### config.mk
export PLATFORM = asap7
export DESIGN_NAME = dmem_responder
export DESIGN_NICKNAME = d
export VERILOG_FILES = /design/src/rtl/dmem_responder_pkg.sv /design/src/rtl/dmem_responder_array.sv /design/src/rtl/dmem_responder.sv
export SDC_FILE = /design/constraint.sdc
export NUM_CORES = 2
export LEC_CHECK = 0
export BUFFER_PORTS_ARGS = -buffer_cell BUFx2_ASAP7_75t_R
export CAP_MARGIN = 20
export CORE_MARGIN = 1.5
export CORE_UTILIZATION = 60
export CORNER = TC
export CTS_CLUSTER_SIZE = 25
export DETAILED_ROUTE_END_ITERATION = 12
export GPL_TIMING_DRIVEN = 0
export PLACE_DENSITY = 0.75
export SLEW_MARGIN = 20
export SYNTH_ARGS = -nofsm -noshare
export SYNTH_HDL_FRONTEND = slang
export SYNTH_SLANG_ARGS = --single-unit
### constraint.sdc
# times in ps, capacitances in fF
create_clock -name clock -period 840 [get_ports clock]
set_input_delay 126 -clock clock [delete_from_list [all_inputs] [get_ports clock]]
set_output_delay 126 -clock clock [all_outputs]
set_load 5 [all_outputs]
### src/rtl/dmem_responder_pkg.sv
// Shared definitions for the data-memory responder: FSM state codes and counter width.
package dmem_responder_pkg;

  localparam int WAIT_CNT_W = 4;

  localparam logic [1:0] IDLE   = 2'd0;
  localparam logic [1:0] WAIT   = 2'd1;
  localparam logic [1:0] ACCESS = 2'd2;
  localparam logic [1:0] RESP   = 2'd3;

endpackage

### src/rtl/dmem_responder_array.sv
// Single-port synchronous byte RAM with write enable and a registered, read-enabled output.
module dmem_responder_array #(
  parameter int ADDRESS_LINE = 8,
  parameter int MEM_SIZE     = 256
) (
  input  logic                    clk_i,
  input  logic                    we_i,
  input  logic                    re_i,
  input  logic [ADDRESS_LINE-1:0] addr_i,
  input  logic [7:0]              wdata_i,
  output logic [7:0]              rdata_o
);

  logic [7:0] mem_q [MEM_SIZE];
  logic [7:0] rdata_q;

  // Read register only updates on re_i so the response data holds while stalled.
  always_ff @(posedge clk_i) begin
    if (we_i) mem_q[addr_i] <= wdata_i;
    if (re_i) rdata_q <= mem_q[addr_i];
  end

  assign rdata_o = rdata_q;

endmodule

### src/rtl/dmem_responder.sv
// Memory-side responder: accepts one load/store, waits WAIT_STATES cycles, accesses the
// byte array and holds the response until the MEM stage takes it.
module dmem_responder
  import dmem_responder_pkg::*;
#(
  parameter int ADDRESS_LINE = 8,
  parameter int MEM_SIZE     = 256,
  parameter int WAIT_STATES  = 2
) (
  input  logic                    clock,
  input  logic                    reset,
  input  logic                    req_valid,
  output logic                    req_ready,
  input  logic                    req_write,
  input  logic [ADDRESS_LINE-1:0] req_address,
  input  logic [7:0]              req_wdata,
  output logic                    rsp_valid,
  input  logic                    rsp_ready,
  output logic [7:0]              rsp_rdata,
  output logic                    rsp_write,
  output logic                    rsp_error,
  output logic                    busy,
  output logic [1:0]              dbg_state
);

  // Handshakes: a transfer happens on a rising edge where valid && ready; the sender holds
  // its payload while valid is high, and req_ready / rsp_valid never depend on the inputs.

  localparam logic [ADDRESS_LINE:0]   MEM_LIMIT = (ADDRESS_LINE + 1)'(MEM_SIZE);
  localparam logic [WAIT_CNT_W-1:0]   WAIT_INIT =
    WAIT_CNT_W'((WAIT_STATES > 0) ? WAIT_STATES - 1 : 0);

  logic [1:0]              state_q, state_d;
  logic [WAIT_CNT_W-1:0]   cnt_q, cnt_d;
  logic                    wr_q, wr_d;
  logic [ADDRESS_LINE-1:0] addr_q, addr_d;
  logic [7:0]              wdata_q, wdata_d;
  logic                    rsp_write_q, rsp_write_d;
  logic                    rsp_error_q, rsp_error_d;
  logic                    in_range;
  logic                    mem_we, mem_re;
  logic [7:0]              mem_rdata;

  assign in_range = ({1'b0, addr_q} < MEM_LIMIT);

  always_comb begin
    state_d     = state_q;
    cnt_d       = cnt_q;
    wr_d        = wr_q;
    addr_d      = addr_q;
    wdata_d     = wdata_q;
    rsp_write_d = rsp_write_q;
    rsp_error_d = rsp_error_q;
    case (state_q)
      IDLE: begin
        if (req_valid) begin
          wr_d    = req_write;
          addr_d  = req_address;
          wdata_d = req_wdata;
          if (WAIT_STATES == 0) begin
            state_d = ACCESS;
          end else begin
            state_d = WAIT;
            cnt_d   = WAIT_INIT;
          end
        end
      end
      WAIT: begin
        if (cnt_q == '0) state_d = ACCESS;
        else             cnt_d   = cnt_q - 1'b1;
      end
      ACCESS: begin
        rsp_write_d = wr_q;
        rsp_error_d = ~in_range;
        state_d     = RESP;
      end
      RESP: begin
        if (rsp_ready) begin
          state_d     = IDLE;
          rsp_write_d = 1'b0;
          rsp_error_d = 1'b0;
        end
      end
      default: state_d = IDLE;
    endcase
  end

  always_ff @(posedge clock or negedge reset) begin
    if (!reset) begin
      state_q     <= IDLE;
      cnt_q       <= '0;
      wr_q        <= 1'b0;
      addr_q      <= '0;
      wdata_q     <= '0;
      rsp_write_q <= 1'b0;
      rsp_error_q <= 1'b0;
    end else begin
      state_q     <= state_d;
      cnt_q       <= cnt_d;
      wr_q        <= wr_d;
      addr_q      <= addr_d;
      wdata_q     <= wdata_d;
      rsp_write_q <= rsp_write_d;
      rsp_error_q <= rsp_error_d;
    end
  end

  // Out-of-range accesses never touch the array.
  assign mem_we = (state_q == ACCESS) && wr_q && in_range;
  assign mem_re = (state_q == ACCESS) && !wr_q && in_range;

  dmem_responder_array #(
    .ADDRESS_LINE(ADDRESS_LINE),
    .MEM_SIZE    (MEM_SIZE)
  ) u_array (
    .clk_i  (clock),
    .we_i   (mem_we),
    .re_i   (mem_re),
    .addr_i (addr_q),
    .wdata_i(wdata_q),
    .rdata_o(mem_rdata)
  );

  // The RAM read register has no reset, so load data is qualified by a live load response.
  assign rsp_rdata = ((state_q == RESP) && !rsp_write_q && !rsp_error_q) ? mem_rdata : 8'h00;
  assign rsp_valid = (state_q == RESP);
  assign rsp_write = rsp_write_q;
  assign rsp_error = rsp_error_q;
  assign req_ready = (state_q == IDLE);
  assign busy      = ~req_ready;
  assign dbg_state = state_q;

endmodule

### asap7_excerpts/config.mk
# From asap7/config.mk (excerpt)
# A value set with ?= is a default, which the design's own settings replace.
export DONT_USE_CELLS          = *x1p*_ASAP7* *xp*_ASAP7*
export DONT_USE_CELLS          += SDF* ICG*
export IO_PLACER_H             ?= M4
export IO_PLACER_V             ?= M5
export PLACE_DENSITY ?= 0.60
export MIN_ROUTING_LAYER       ?= M2
export MIN_CLK_ROUTING_LAYER   ?= M4
export MAX_ROUTING_LAYER       ?= M7
### asap7_excerpts/tech.lef
# From asap7/lef/asap7_tech_1x_201209.lef (excerpt)
LAYER M2
  TYPE ROUTING ;
  DIRECTION HORIZONTAL ;
  WIDTH 0.018 ;
  PITCH 0.045 0.036 ;
END M2
LAYER M3
  TYPE ROUTING ;
  DIRECTION VERTICAL ;
  PITCH 0.036 ;
  WIDTH 0.018 ;
END M3
LAYER M4
  TYPE ROUTING ;
  DIRECTION HORIZONTAL ;
  PITCH 0.048 ;
  WIDTH 0.024 ;
END M4
LAYER M5
  TYPE ROUTING ;
  DIRECTION VERTICAL ;
  PITCH 0.048 ;
  WIDTH 0.024 ;
END M5
LAYER M6
  TYPE ROUTING ;
  DIRECTION HORIZONTAL ;
  PITCH 0.064 ;
  WIDTH 0.032 ;
END M6
LAYER M7
  TYPE ROUTING ;
  DIRECTION VERTICAL ;
  PITCH 0.064 ;
  WIDTH 0.032 ;
  TYPE ROUTING ;
  DIRECTION VERTICAL ;
END M7
# From asap7/lef/asap7sc7p5t_28_R_1x_220121a.lef (excerpt)
SITE asap7sc7p5t
  CLASS CORE ;
  SIZE 0.054 BY 0.270 ;
END asap7sc7p5t
### asap7_excerpts/setRC.tcl
# From asap7/setRC.tcl (excerpt)
# Resistance in kohm and capacitance in fF, per um of wire. Final timing uses extracted values instead.
set_layer_rc -layer M2 -resistance 4.62311E-02 -capacitance 1.84542E-01
set_layer_rc -layer M3 -resistance 3.63251E-02 -capacitance 1.53955E-01
set_layer_rc -layer M4 -resistance 2.03083E-02 -capacitance 1.89434E-01
set_layer_rc -layer M5 -resistance 1.93005E-02 -capacitance 1.71593E-01
set_layer_rc -layer M6 -resistance 1.18619E-02 -capacitance 1.76146E-01
set_layer_rc -layer M7 -resistance 1.25311E-02 -capacitance 1.47030E-01
set_wire_rc -signal -resistance 3.23151E-02 -capacitance 1.73323E-01
set_wire_rc -clock -resistance 5.13971E-02 -capacitance 1.44549E-01
### asap7_excerpts/cells.lib
/* Excerpt of the cell library that the flow read, with its values unchanged. Cells: for some kinds
   of gate, the type with the most instances after synthesis. Some cells of the worst setup path
   after synthesis are included. Some of that path's arcs have their delay table, with only the
   index points near the path's slews and loads. The other tables are samples, cut to their first
   index points. Units and nominal conditions, the same in each file, are given once. Other cells,
   attributes and tables are omitted. */
/* asap7/lib/NLDM/asap7sc7p5t_AO_RVT_TT_nldm_211120.lib.gz */
library (asap7sc7p5t_AO_RVT_TT_nldm_211120) {
  delay_model : table_lookup;
  capacitive_load_unit (1,ff);
  leakage_power_unit : "1pW";
  time_unit : "1ps";
  voltage_unit : "1V";
  nom_temperature : 25;
  nom_voltage : 0.7;
  operating_conditions (PVT_0P7V_25C) {
    process : 1;
    temperature : 25;
    voltage : 0.7;
  }
  lu_table_template (delay_template_7x7_x1) {
    variable_1 : input_net_transition;
    variable_2 : total_output_net_capacitance;
  }
  cell (AOI21x1_ASAP7_75t_R) {
    area : 0.11664;
    leakage_power () {
      value : 126.959;
    }
    pin (Y) {
      direction : output;
      function : "(!A1 * !B) + (!A2 * !B)";
      timing () {
        related_pin : "A2";
        timing_sense : negative_unate;
        timing_type : combinational;
        cell_rise (delay_template_7x7_x1) {
          index_1 ("40, 80, 160");
          index_2 ("0.36, 0.72");
          values ( \
            "15.6743, 17.6764", \
            "20.0445, 22.7222", \
            "26.1347, 29.6034" \
          );
        }
      }
    }
    pin (A1) {
      direction : input;
      capacitance : 1.11252;
    }
    pin (A2) {
      direction : input;
      capacitance : 0.963289;
    }
    pin (B) {
      direction : input;
      capacitance : 1.13437;
    }
  }
}
/* asap7/lib/NLDM/asap7sc7p5t_INVBUF_RVT_TT_nldm_220122.lib.gz */
library (asap7sc7p5t_INVBUF_RVT_TT_nldm_211120) {
  lu_table_template (delay_template_7x7_x1) {
    variable_1 : input_net_transition;
    variable_2 : total_output_net_capacitance;
  }
  cell (BUFx3_ASAP7_75t_R) {
    area : 0.08748;
    pin (Y) {
      direction : output;
      function : "A";
      timing () {
        related_pin : "A";
        timing_sense : positive_unate;
        timing_type : combinational;
        cell_fall (delay_template_7x7_x1) {
          index_1 ("10, 20, 40");
          index_2 ("2.88, 5.76, 11.52");
          values ( \
            "20.5664, 24.3236, 30.9962", \
            "24.2364, 27.9728, 34.4761", \
            "30.5576, 34.4179, 41.1153" \
          );
        }
      }
    }
    pin (A) {
      direction : input;
      capacitance : 0.62959;
    }
  }
}
/* asap7/lib/NLDM/asap7sc7p5t_SEQ_RVT_TT_nldm_220123.lib */
library (asap7sc7p5t_SEQ_RVT_TT_nldm_220123) {
  lu_table_template (delay_template_7x7) {
    variable_1 : input_net_transition;
    variable_2 : total_output_net_capacitance;
  }
  power_lut_template (passive_power_template_7x1) {
    variable_1 : input_transition_time;
  }
  cell (DFFASRHQNx1_ASAP7_75t_R) {
    area : 0.37908;
    pin (QN) {
      direction : output;
      function : "IQN";
      timing () {
        related_pin : "CLK";
        timing_sense : non_unate;
        timing_type : rising_edge;
        cell_fall (delay_template_7x7) {
          index_1 ("5, 10, 20");
          index_2 ("1.44, 2.88");
          values ( \
            "58.133, 67.2161", \
            "59.8579, 68.9454", \
            "63.2169, 72.3062" \
          );
        }
      }
    }
    pin (CLK) {
      direction : input;
      capacitance : 0.462899;
    }
    pin (D) {
      direction : input;
      capacitance : 0.561679;
    }
    pin (RESETN) {
      direction : input;
      capacitance : 0.73979;
    }
    pin (SETN) {
      direction : input;
      capacitance : 1.07945;
    }
    ff (IQN,IQNN) {
      clear : "!SETN";
      clocked_on : "CLK";
      next_state : "!D";
      preset : "!RESETN";
    }
  }
  cell (DFFHQNx1_ASAP7_75t_R) {
    area : 0.2916;
    leakage_power () {
      value : 229.737;
    }
    pin (QN) {
      direction : output;
      function : "IQN";
    }
    pin (CLK) {
      direction : input;
      capacitance : 0.474736;
      internal_power () {
        when : "(!D * !QN)";
        fall_power (passive_power_template_7x1) {
          index_1 ("5, 10");
          values ( \
            "0.573837, 0.570405" \
          );
        }
      }
    }
    pin (D) {
      direction : input;
      capacitance : 0.558822;
    }
    ff (IQN,IQNN) {
      clocked_on : "CLK";
      next_state : "!D";
    }
  }
}
/* asap7/lib/NLDM/asap7sc7p5t_SIMPLE_RVT_TT_nldm_211120.lib.gz */
library (asap7sc7p5t_SIMPLE_RVT_TT_nldm_211120) {
  lu_table_template (delay_template_7x7_x1) {
    variable_1 : input_net_transition;
    variable_2 : total_output_net_capacitance;
  }
  cell (AND3x1_ASAP7_75t_R) {
    area : 0.08748;
    leakage_power () {
      value : 100.76;
    }
    pin (Y) {
      direction : output;
      function : "(A * B * C)";
    }
    pin (A) {
      direction : input;
      capacitance : 0.589755;
    }
    pin (B) {
      direction : input;
      capacitance : 0.553015;
    }
    pin (C) {
      direction : input;
      capacitance : 0.55229;
    }
  }
  cell (NAND2x1_ASAP7_75t_R) {
    area : 0.08748;
    leakage_power () {
      value : 91.2355;
    }
    pin (Y) {
      direction : output;
      function : "(!A) + (!B)";
      timing () {
        related_pin : "B";
        timing_sense : negative_unate;
        timing_type : combinational;
        cell_fall (delay_template_7x7_x1) {
          index_1 ("20, 40, 80");
          index_2 ("5.76, 11.52, 23.04");
          values ( \
            "25.9856, 42.3784, 75.3163", \
            "32.7547, 49.335, 82.1571", \
            "43.0511, 62.8081, 95.4389" \
          );
        }
      }
    }
    pin (A) {
      direction : input;
      capacitance : 0.990183;
    }
    pin (B) {
      direction : input;
      capacitance : 0.990331;
    }
  }
  cell (NOR2x2_ASAP7_75t_R) {
    area : 0.1458;
    pin (Y) {
      direction : output;
      function : "(!A * !B)";
      timing () {
        related_pin : "B";
        timing_sense : negative_unate;
        timing_type : combinational;
        cell_rise (delay_template_7x7_x1) {
          index_1 ("40, 80, 160");
          index_2 ("2.88, 5.76, 11.52");
          values ( \
            "20.4957, 27.949, 39.6375", \
            "26.5314, 36.6688, 52.0416", \
            "34.1195, 47.5992, 68.4126" \
          );
        }
      }
    }
    pin (A) {
      direction : input;
      capacitance : 1.93079;
    }
    pin (B) {
      direction : input;
      capacitance : 2.05083;
    }
  }
}
---- Use of the excerpt's cells after synthesis ----
cells by type
  cell type                      count  area of all instances (um^2)
  AND3x1                         2189   191.494
  DFFHQNx1                       2056   599.530
  AOI21x1                        2053   239.462
  NAND2x1                        1293   113.112
  BUFx3                          114    9.973
  DFFASRHQNx1                    24     9.098
  NOR2x2                         8      1.166
  types not in the excerpt (28)  3712   305.976
  total                          11449  1469.810

---- Cell delays on the worst setup path before layout ----
Ideal clock, no wire load.
start of the path
  kind .................................... reg2reg
  launch clock arrival .................... 0.0 ps
arc by arc
  cell type    pins     transitions  input slew (ps)  load capacitance (fF)  arc delay (ps)  output arrival (ps)
  DFFASRHQNx1  CLK->QN  rise->fall   0.0              1.83                   58.9            58.9
  BUFx6f       A->Y     fall->fall   30.6             8.76                   28.7            87.6
  BUFx3        A->Y     fall->fall   15.2             7.54                   28.2            115.8
  BUFx3        A->Y     fall->fall   21.4             5.07                   27.5            143.4
  BUFx3        A->Y     fall->fall   16.1             5.18                   25.8            169.2
  OR3x1        B->Y     fall->fall   16.3             7.84                   56.8            226.0
  NOR2x2       B->Y     fall->rise   57.9             5.00                   29.6            255.5
  BUFx2        A->Y     rise->rise   37.2             6.40                   37.6            293.1
  NAND2x1      B->Y     rise->fall   32.1             7.70                   35.6            328.8
  AOI21x1      A2->Y    fall->rise   53.3             0.56                   18.4            347.1
at the end point
  data arrival time ....................... 347.1 ps
  required time ........................... 818.4 ps
  path slack .............................. 471.3 ps

==> flow_metrics.tcl <==
set metrics [dict create \
    final_core_util_pct 63.6 \
    post-route-period-util_pct 77.1 \
    critPathKind "flip-flop to flip-flop" \
    wl_m2_um 15600 \
    hold_violations 0 \
    postCtsSetupBuffers 0 \
    areaGrowthSynthToFinish_pct 5.15 \
    cts_resized 0 \
    slew_viol_final 0 \
    crit_required_ps 930 \
    fp.dieArea_um2 2760 \
    multi_input_area_um2 732 \
    power_density_nw_per_um2 7730 \
    numPortBuffers 34 \
    syn_area_um2 1470 \
    yosys-top-cells-area "DFFHQNx1 (41%), AOI21x1 (16%), AND3x1 (13%)" \
    finalWirelength_um 69100 \
    finClkSkew_ps 17.9 \
    crit_fanout 10 \
    cts.sinks 2080 \
    worst_slew_pin_slew_ps 228 \
    clock_latency_ps 118 \
    num_antenna_cells 0 \
    die_h_um 52.5 \
    min_path_type "primary input to flip-flop" \
    route.m4.wl_um 17700 \
    fillers 12700 \
    fin_nets 11600 \
    synthCells 11400 \
    dpl.hpwl_um 49200 \
    grt_pass1_vias 103000 \
    row_count 182 \
    hold_buffers 0 \
    timing.final.crit_period_ps 648 \
    synth.distinct_cells 35 \
    maxUsedRoutingLayer "M7" \
    worstPathArrival_ps 738 \
    fp.dieW_um 52.5 \
    avgSynthCellArea_um2 0.128 \
    status "finished, final reports clean" \
    reg2reg_depth 9 \
    fmax_ghz 1.54 \
    cts-buffers-inserted 110 \
    grt_max_degree 25 \
    clkTransAtPathRegs_ps 24 \
    cp-end-kind "flip-flop" \
    synth_top_cell_by_area "DFFHQNx1" \
    cts_htree_levels 3 \
    drcViolationCount 0 \
    drive_above_1_share_pct 22.1 \
    grt_use_total_pct 28.4 \
    synth-seq-cells 2080 \
    regArea_um2 609 \
    leakagePower_nw 1480 \
    synthArstFlopShare_pct 1.15 \
    synth_top_area_share_pct 40.8 \
    root_buffer "BUFx16f" \
    finalPower_mw 11.9 \
    cts_tree "done" \
    worstSetupStartpointType "flip-flop" \
    setup_violations 0 \
    grt_pass1_wl_um 87200 \
    irDropWorstVdd_mv 4.75 \
    wire_per_inst_um 5.69 \
    ys.flop_type "DFFHQNx1" \
    yosys_warnings 1 \
    via_per_inst 11.0 \
    hold_path_depth 2 \
    dr_total_vias 134000 \
    rsz0062_at_grt "false" \
    slew_headroom_pct 28.7 \
    gp_congestion 0.814 \
    synth_most_common_cell "AND3x1" \
    drtIter0Drc 5003 \
    whs_ps 27.4 \
    ant_nets 0 \
    cts_buffer_depth 3 \
    max-cap-violations 0 \
    dr_wl_m3_um 27400 \
    yosys-top-cells-count "AND3x1 (2189), DFFHQNx1 (2056), AOI21x1 (2053), NAND2x1 (1293), BUFx2 (1022)" \
    io_pins 36 \
    ys_seq_area_share_pct 41.4 \
    fin_setup_tns_ps 0 \
    initial_utilization_pct 60.5 \
    fp.coreArea_um2 2430 \
    firstDrtPassIters 9 \
    overflow 0 \
]
-- cell type report --
type                       count  area share (%)
sequential                  2080            39.4
inverter                    1003            2.84
clock buffer                 175            3.68
tap                          456           0.860
timing repair buffer          34           0.160
multi-input combinational   7221            47.3
tie                           25          0.0708
buffer                      1143            5.53
clock inverter                22           0.131
-- metrics by stage --
stage | setup WS [ps] | instance area [um^2] | std cells
floorplan | 471 | 1470 | 11500
global placement | 261 | 1490 | 12000
detailed placement | 261 | 1490 | 12000
CTS | 254 | 1550 | 12200
global route | 241 | 1550 | 12200
finish | 192 | 1550 | 12200
-- cells by family after synthesis --
family,Yosys count,share of synthesized area [%]
other,2,0.00595
flip-flops,2080,41.4
AO/OA/AOI/OAI,3316,26.4
buffers and inverters,2146,8.81
AND/OR/NAND/NOR,3905,23.3
-- sequential cells by signal (all words and copies together), names as in the netlist --
signal / flops
addr_q: 8
wdata_q: 8
wr_q: 1
rsp_write: 1
dbg_state: 2
u_array.mem_q: 2048
u_array.rdata_o: 8
cnt_q: 4
-- layout by cell type (no fill, tap or decap), types with 34 or more instances in the layout --
cell type	instances
BUFx24	105
AOI21x1	2053
AND4x1	34
OA211x2	987
OA33x2	122
OR3x1	263
BUFx2	1072
NAND2x1	1293
AND3x1	2189
INVx1	1001
BUFx3	114
DFFHQNx1	2056
AO21x1	73
NOR2x1	38
-- worst max-delay path, stage by stage (launching register included) --
cell         delay, ps
DFFASRHQNx1         57
BUFx2               32
INVx1               36
NAND2x1             90
BUFx2               91
NOR2x1             100
BUFx3               73
BUFx2               64
AND3x1              32
AOI21x1             13
-- where the power goes --
part	switching (mW)	leakage [nW]	internal [mW]
Sequential	0.193	440	3.30
Clock	1.11	92.3	1.50
Combinational	4.10	951	1.74
-- layer usage --
metal  GRT usage, %  vias to the layer above
M7           0.0259                        -
M6            0.545                       35
M5             17.2                     1024
M4             26.1                     4983
M3             48.6                    19000
M2             50.6                    68700
M1                -                    39900
-- path summary, 6_finish.rpt --
| path | slack, ps | end | start |
|---|---|---|---|
| hold / removal | 27 | wdata_q[0] | req_wdata[0] |
| setup reg to reg | 192 | u_array.mem_q[133][6] | addr_q[2] |
| hold reg to reg | 52 | u_array.mem_q[247][1] | u_array.mem_q[247][1] |
| max in group asynchronous | 732 | wdata_q[7] | reset |
| min in group asynchronous | 32 | wr_q | reset |
| setup / recovery | 192 | u_array.mem_q[133][6] | addr_q[2] |
(Power assumes the default switching activity.)
